File: src/rtl/acc_responder.sv
// ============================================================================
// Module   : acc_responder
// Brief    : Accelerator-side endpoint of the core accelerator request/response
//            port. Optional macro ACC_RESPONDER_ILLEGAL_CHECK_EN enables
//            illegal-opcode detection with error responses.
// Revision : 1.0 - initial release
// ============================================================================
`default_nettype none

module acc_responder #(
  parameter int unsigned XLEN            = 64,
  parameter int unsigned TRANS_ID_BITS   = 3,
  parameter int unsigned DEPTH           = 4,
  parameter int unsigned MAX_OUTSTANDING = 8
) (
  input  logic                     clk_i,
  input  logic                     rst_i,
  input  logic                     acc_req_valid_i,
  output logic                     acc_req_ready_o,
  input  logic [31:0]              acc_req_insn_i,
  input  logic [XLEN-1:0]          acc_req_rs1_i,
  input  logic [XLEN-1:0]          acc_req_rs2_i,
  input  logic [TRANS_ID_BITS-1:0] acc_req_trans_id_i,
  input  logic                     acc_req_store_pending_i,
  output logic                     be_valid_o,
  input  logic                     be_ready_i,
  output logic [31:0]              be_insn_o,
  output logic [XLEN-1:0]          be_rs1_o,
  output logic [XLEN-1:0]          be_rs2_o,
  output logic [TRANS_ID_BITS-1:0] be_trans_id_o,
  output logic                     be_is_load_o,
  output logic                     be_is_store_o,
  input  logic                     be_done_valid_i,
  output logic                     be_done_ready_o,
  input  logic [TRANS_ID_BITS-1:0] be_done_trans_id_i,
  input  logic [XLEN-1:0]          be_done_result_i,
  input  logic                     be_done_error_i,
  input  logic                     be_done_is_load_i,
  input  logic                     be_done_is_store_i,
  output logic                     acc_resp_valid_o,
  input  logic                     acc_resp_ready_i,
  output logic [TRANS_ID_BITS-1:0] acc_resp_trans_id_o,
  output logic [XLEN-1:0]          acc_resp_result_o,
  output logic                     acc_resp_error_o,
  output logic                     acc_resp_load_complete_o,
  output logic                     acc_resp_store_complete_o
);

  localparam int unsigned AW = (DEPTH > 1) ? $clog2(DEPTH) : 1;
  localparam int unsigned CW = $clog2(DEPTH + 1);
  localparam int unsigned OW = $clog2(MAX_OUTSTANDING + 1);

  typedef enum logic [1:0] {CLS_OTHER, CLS_LOAD, CLS_STORE, CLS_ILLEGAL} cls_e;
  typedef enum logic {SLOT_EMPTY, SLOT_FULL} slot_e;

  typedef struct packed {
    logic [31:0]              insn;
    logic [XLEN-1:0]          rs1;
    logic [XLEN-1:0]          rs2;
    logic [TRANS_ID_BITS-1:0] tid;
    cls_e                     cls;
  } entry_t;

  function automatic cls_e classify(input logic [6:0] opcode);
    cls_e c;
    case (opcode)
      7'b0000111: c = CLS_LOAD;
      7'b0100111: c = CLS_STORE;
      7'b1010111: c = CLS_OTHER;
`ifdef ACC_RESPONDER_ILLEGAL_CHECK_EN
      default:    c = CLS_ILLEGAL;
`else
      default:    c = CLS_OTHER;
`endif
    endcase
    return c;
  endfunction

  entry_t                   mem_q [DEPTH];
  entry_t                   mem_d [DEPTH];
  logic [AW-1:0]            rd_ptr_q, rd_ptr_d, wr_ptr_q, wr_ptr_d;
  logic [CW-1:0]            count_q, count_d;
  logic [OW-1:0]            outst_q, outst_d;
  slot_e                    slot_q, slot_d;
  logic [TRANS_ID_BITS-1:0] resp_tid_q, resp_tid_d;
  logic [XLEN-1:0]          resp_result_q, resp_result_d;
  logic                     resp_err_q, resp_err_d;
  logic                     resp_ld_q, resp_ld_d;
  logic                     resp_st_q, resp_st_d;

  entry_t req_entry, head;
  logic   fifo_empty, fifo_full, push, pop, issue_hs, done_hs, retire, head_illegal;

  assign req_entry = '{insn: acc_req_insn_i, rs1: acc_req_rs1_i, rs2: acc_req_rs2_i,
                       tid: acc_req_trans_id_i, cls: classify(acc_req_insn_i[6:0])};
  assign head       = mem_q[rd_ptr_q];
  assign fifo_empty = (count_q == '0);
  assign fifo_full  = (count_q == CW'(DEPTH));

  // Loads wait for scalar stores to drain; ready never looks at this cycle's pop.
  assign acc_req_ready_o = !fifo_full &&
                           !((req_entry.cls == CLS_LOAD) && acc_req_store_pending_i);
  assign push = acc_req_valid_i && acc_req_ready_o;

  assign head_illegal  = !fifo_empty && (head.cls == CLS_ILLEGAL);
  assign be_valid_o    = !fifo_empty && (head.cls != CLS_ILLEGAL) &&
                         (outst_q < OW'(MAX_OUTSTANDING));
  assign be_insn_o     = head.insn;
  assign be_rs1_o      = head.rs1;
  assign be_rs2_o      = head.rs2;
  assign be_trans_id_o = head.tid;
  assign be_is_load_o  = (head.cls == CLS_LOAD);
  assign be_is_store_o = (head.cls == CLS_STORE);
  assign issue_hs      = be_valid_o && be_ready_i;

  assign be_done_ready_o = (slot_q == SLOT_EMPTY) || acc_resp_ready_i;
  assign done_hs         = be_done_valid_i && be_done_ready_o;
  // Backend completions win the slot over illegal retirement.
  assign retire          = head_illegal && be_done_ready_o && !done_hs;
  assign pop             = issue_hs || retire;

  assign acc_resp_valid_o          = (slot_q == SLOT_FULL);
  assign acc_resp_trans_id_o       = resp_tid_q;
  assign acc_resp_result_o         = resp_result_q;
  assign acc_resp_error_o          = resp_err_q;
  assign acc_resp_load_complete_o  = resp_ld_q;
  assign acc_resp_store_complete_o = resp_st_q;

  always_comb begin
    mem_d         = mem_q;
    rd_ptr_d      = rd_ptr_q;
    wr_ptr_d      = wr_ptr_q;
    count_d       = count_q;
    outst_d       = outst_q;
    slot_d        = slot_q;
    resp_tid_d    = resp_tid_q;
    resp_result_d = resp_result_q;
    resp_err_d    = resp_err_q;
    resp_ld_d     = resp_ld_q;
    resp_st_d     = resp_st_q;

    if (push) begin
      mem_d[wr_ptr_q] = req_entry;
      wr_ptr_d        = wr_ptr_q + AW'(1);
    end
    if (pop) rd_ptr_d = rd_ptr_q + AW'(1);

    case ({push, pop})
      2'b10:   count_d = count_q + CW'(1);
      2'b01:   count_d = count_q - CW'(1);
      default: ;
    endcase

    case ({issue_hs, done_hs})
      2'b10:   outst_d = outst_q + OW'(1);
      2'b01:   if (outst_q != '0) outst_d = outst_q - OW'(1);
      default: ;
    endcase

    if (done_hs) begin
      slot_d        = SLOT_FULL;
      resp_tid_d    = be_done_trans_id_i;
      resp_result_d = be_done_result_i;
      resp_err_d    = be_done_error_i;
      resp_ld_d     = be_done_is_load_i;
      resp_st_d     = be_done_is_store_i;
    end else if (retire) begin
      slot_d        = SLOT_FULL;
      resp_tid_d    = head.tid;
      resp_result_d = '0;
      resp_err_d    = 1'b1;
      resp_ld_d     = 1'b0;
      resp_st_d     = 1'b0;
    end else if (acc_resp_ready_i) begin
      slot_d = SLOT_EMPTY;
    end
  end

  always_ff @(posedge clk_i) begin
    if (rst_i) begin
      for (int i = 0; i < int'(DEPTH); i++) mem_q[i] <= '0;
      rd_ptr_q      <= '0;
      wr_ptr_q      <= '0;
      count_q       <= '0;
      outst_q       <= '0;
      slot_q        <= SLOT_EMPTY;
      resp_tid_q    <= '0;
      resp_result_q <= '0;
      resp_err_q    <= 1'b0;
      resp_ld_q     <= 1'b0;
      resp_st_q     <= 1'b0;
    end else begin
      mem_q         <= mem_d;
      rd_ptr_q      <= rd_ptr_d;
      wr_ptr_q      <= wr_ptr_d;
      count_q       <= count_d;
      outst_q       <= outst_d;
      slot_q        <= slot_d;
      resp_tid_q    <= resp_tid_d;
      resp_result_q <= resp_result_d;
      resp_err_q    <= resp_err_d;
      resp_ld_q     <= resp_ld_d;
      resp_st_q     <= resp_st_d;
    end
  end

endmodule

`default_nettype wire

File: config.mk
export PLATFORM = ihp-sg13g2
export DESIGN_NAME = acc_responder
export DESIGN_NICKNAME = d
export VERILOG_FILES = /design/src/rtl/acc_responder.sv
export SDC_FILE = /design/constraint.sdc
export NUM_CORES = 2
export LEC_CHECK = 0
export ABC_CLOCK_PERIOD_IN_PS = 1700
export BUFFER_PORTS_ARGS = -buffer_cell sg13g2_buf_4
export CORE_MARGIN = 24
export CORE_UTILIZATION = 58
export CTS_CLUSTER_DIAMETER = 30
export DETAILED_ROUTE_END_ITERATION = 6
export PLACE_DENSITY = 0.91
export SETUP_SLACK_MARGIN = 0.15
export SLEW_MARGIN = 20
export SYNTH_ARGS = -nofsm -noshare
export SYNTH_HDL_FRONTEND = slang
export SYNTH_SLANG_ARGS = --single-unit
File: constraint.sdc
create_clock -name clk_i -period 1.7 [get_ports clk_i]
set_input_delay 0.085 -clock clk_i [delete_from_list [all_inputs] [get_ports clk_i]]
set_output_delay 0.085 -clock clk_i [all_outputs]
set_load 0.01 [all_outputs]
==> impl_metrics.csv <==
group,metric,value,unit
cts,cts_sinks,742,
cells_and_area,n_fill_cell,2224,
worst_setup_path,cp_slowest_stage_delay,210,ps
logic_synthesis,synth.area.top_cells,"dfrbpq_1 56%, nand2_1 15%, mux4_1 9.7%",
route,drc_errors,3,
min_path,hold_path_class,"in -> reg",
logic_synthesis,synth_xor_xnor_area_share,0.00134,
route,vias,43600,
worst_setup_path,crit_chain,"nor2b_2 -> inv_1 -> and2_1 -> buf_4 -> buf_1 -> buf_1 -> a22oi_1 -> nor2_1",
route,routed_wl,302,mm
worst_setup_path,slowest_stage,"and2_1",
cts,cts_tree,"done",
flow_run,max-cap-violations,0,
logic_synthesis,syn_avg_cell_area,18.9,sq um
logic_synthesis,ys_types,36,
route,vias_per_cell,7.88,
timing,drv_fanout,1,
logic_synthesis,yosysSeqAreaShare,0.559,
power_and_ir_drop,powerDensity,736,nW/um^2
timing,slew_viol_final,0,
timing,finalCritPeriodShare,1.02,
logic_synthesis,synth_compound_area_frac,0.107,
timing,skew,22.3,ps
route,drt_iter0_markers,6993,
timing,worst_pin_slew,306,ps
worst_setup_path,cp-start-kind,"register",
worst_setup_path,crit_fanout,8,
route,dr.pass1.iters,7,
die,die_h,383,um
logic_synthesis,synthMuxAreaShare,0.0980,
route,antenna_left,0,
route,wl_per_cell,54.6,um
timing,rsz0062_at_grt,"yes",
cts,cts.clk_slew.worst_paths,30,ps
placed_design,hpwl,125,mm
logic_synthesis,netlist_area,65100,sq um
timing,setup_viol,2,
die,nWellTaps,0,
timing,timing.final.ws_setup,-38.2,ps
power_and_ir_drop,p_leak,2.01,uW
logic_synthesis,yosysMostFrequentCell,"nand2_1",
global_route,grt_util_all_layers,0.226,
worst_setup_path,worst-path-buf-inv,4,
run_status,violations,"DRC, fanout limit, setup timing",
cells_and_area,drive_gt1_frac,0.232,
worst_setup_path,cp_common_cell,"buf_1",
placed_design,io_buffers,478,
timing,hold_viol,0,
worst_setup_path,cp-end-kind,"register",
power_and_ir_drop,ir_drop,20.1,mV
timing,finalCriticalPeriod,1740,ps
placed_design,post-place-ws,-31.0,ps
cells_and_area,multiInputGateArea,24700,sq um
worst_setup_path,crit_required,1960,ps
global_route,grt_pass1_wl,367,mm
cts,clock-root-buffer,"buf_16",
logic_synthesis,ys_top_cells_by_count,"1325 x nand2_1, 742 x dfrbpq_1, 667 x a21oi_1, 165 x mux4_1, 123 x buf_1",
die,dieArea,147000,sq um
global_route,first_global_vias,38400,
worst_setup_path,cp.arrival,1990,ps
cells_and_area,syn2layout_area_growth,50.0,%
global_route,grt_antenna_before_repair,1,
cells_and_area,final_nets,5620,
cts,htreeDepth,5,
cells_and_area,regArea,36400,sq um
worst_setup_path,crit_type,"reg -> reg",
die,start_util,0.592,
worst_setup_path,crit_family,"buffers and inverters",
die,coreArea,110000,sq um
run_status,status,"finished with violations",
logic_synthesis,synth.top_cell.area_share,0.559,
logic_synthesis,synth_comb_area_leader,"simple AND/OR/NAND/NOR gates",
logic_synthesis,yosysWarnings,1,
logic_synthesis,yosys_most_used_dff,"dfrbpq_1",
global_route,grt_max_degree,17,
die,io_pins,479,
logic_synthesis,syn_inst,3436,
logic_synthesis,synth_top_area_cell,"dfrbpq_1",
global_route,grt_overflow,0,
logic_synthesis,synth-simple-area-share,0.164,
cts,insertion_delay,430,ps
die,core.rowCount,87,
timing,fmax,575,MHz
timing,relSlewSlack,0.878,
die,die_x,383,um
cts,cts_buffer_depth,4,
cts,numCtsBuffers,237,
logic_synthesis,ys_seq_elements,742,
placed_design,gp_congestion,0.572,
timing,worst_hold_slack,60.1,ps
-- worst reg2reg max path: cells and delay by family, from the launching register on --
family / cells / stage delay [ps]
AND/OR/NAND/NOR: 3 / 520
flip-flops: 1 / 200
AO/OA/AOI/OAI: 1 / 150
buffers and inverters: 4 / 710
-- repair_timing --
item / in CTS / in global routing
hold buffers: 236 / 0
endpoints found under the hold margin: 724 / 0
setup buffers: 20 / 38
resized for setup: 149 / 330
endpoints found under the setup margin: 511 / 670
pin swaps: 6 / 17
-- final timing paths --
check | from | endpoint | cells after the start | slack [ps]
max | acc_resp_valid_o | acc_resp_result_o[56] | 8 | -40
min reg2reg | mem_q[596] | mem_q[596] | 2 | 300
max reg2reg | acc_resp_valid_o | acc_resp_result_o[56] | 8 | -40
min | rst_i | mem_q[592] | 3 | 60
-- registers in the layout (all words and copies together), names as in the netlist --
name and cells:
mem_q 660, acc_resp_load_complete_o 1, acc_resp_error_o 1, acc_resp_result_o 64, acc_resp_valid_o 1, count_q 3
rd_ptr_q 2, acc_resp_trans_id_o 3, wr_ptr_q 2, outst_q 4, acc_resp_store_complete_o 1
-- layout by cell type, fill, tap and decap left out, types with 2 or more instances in the layout --
cell type	instances
buf_16	271
tiehi	742
nor3_1	7
nor3_2	4
antennanp	3
nand3b_1	2
a21oi_2	77
nor2b_1	3
inv_2	47
inv_1	43
nand2_1	1279
buf_8	150
nor2_2	8
nand2b_1	2
a21oi_1	592
dfrbpq_1	738
nand3_1	3
buf_2	108
a22oi_1	70
mux4_1	165
inv_4	19
buf_4	542
xnor2_1	5
mux2_1	5
buf_1	257
and3_2	2
o21ai_1	4
nand2_2	47
and2_1	5
a221oi_1	2
dfrbpq_2	4
or2_1	2
nor2_1	82
dlygate4sd3_1	236
-- metrics by stage --
step	cells	util	area [sq um]	total power (uW)	setup TNS [ps]
final	5536	0.887	97600	71900	-67.8
after CTS	5495	0.866	95300	67900	0
after detailed placement	4847	0.705	77600	34800	-58.5
after floorplan	4177	-	70500	31800	0
after global placement	4846	0.705	77600	34600	0
after global routing	5534	0.887	97600	72200	0
-- per-layer routing --
layer   wire [um]  vias up  global-route usage
Metal1          -    15800                   -
Metal3     107000     6652               0.294
Metal4      72500      706              0.0952
Metal2     117000    20500               0.550
Metal5       5720        -             0.00255
-- area by class of cell --
| class | count | area share |
|---|---|---|
| Antenna cell | 3 | 0.000167 |
| Multi-Input combinational cell | 2376 | 0.253 |
| Tie cell | 742 | 0.0552 |
| Inverter | 7 | 0.000409 |
| Timing Repair Buffer | 1274 | 0.187 |
| Sequential cell | 742 | 0.372 |
| Clock inverter | 102 | 0.00760 |
| Clock buffer | 290 | 0.124 |
-- cells by family (layout without fill, tap and decap cells) --
group / Yosys count / after routing
xor+xnor: 6 / 6
flops: 742 / 742
mux: 170 / 170
buf+inv: 317 / 1673
simple gates: 1453 / 1453
compound gates: 747 / 747
other cells: 1 / 745
-- power breakdown --
| group | switching, uW | total, uW | internal [uW] |
|---|---|---|---|
| clock | 10300 | 33400 | 23100 |
| sequential | 743 | 26000 | 25200 |
| combinational | 6110 | 12500 | 6400 |
| total | 17100 | 71900 | 54700 |
No activity file was read; power rests on OpenSTA's default activity.
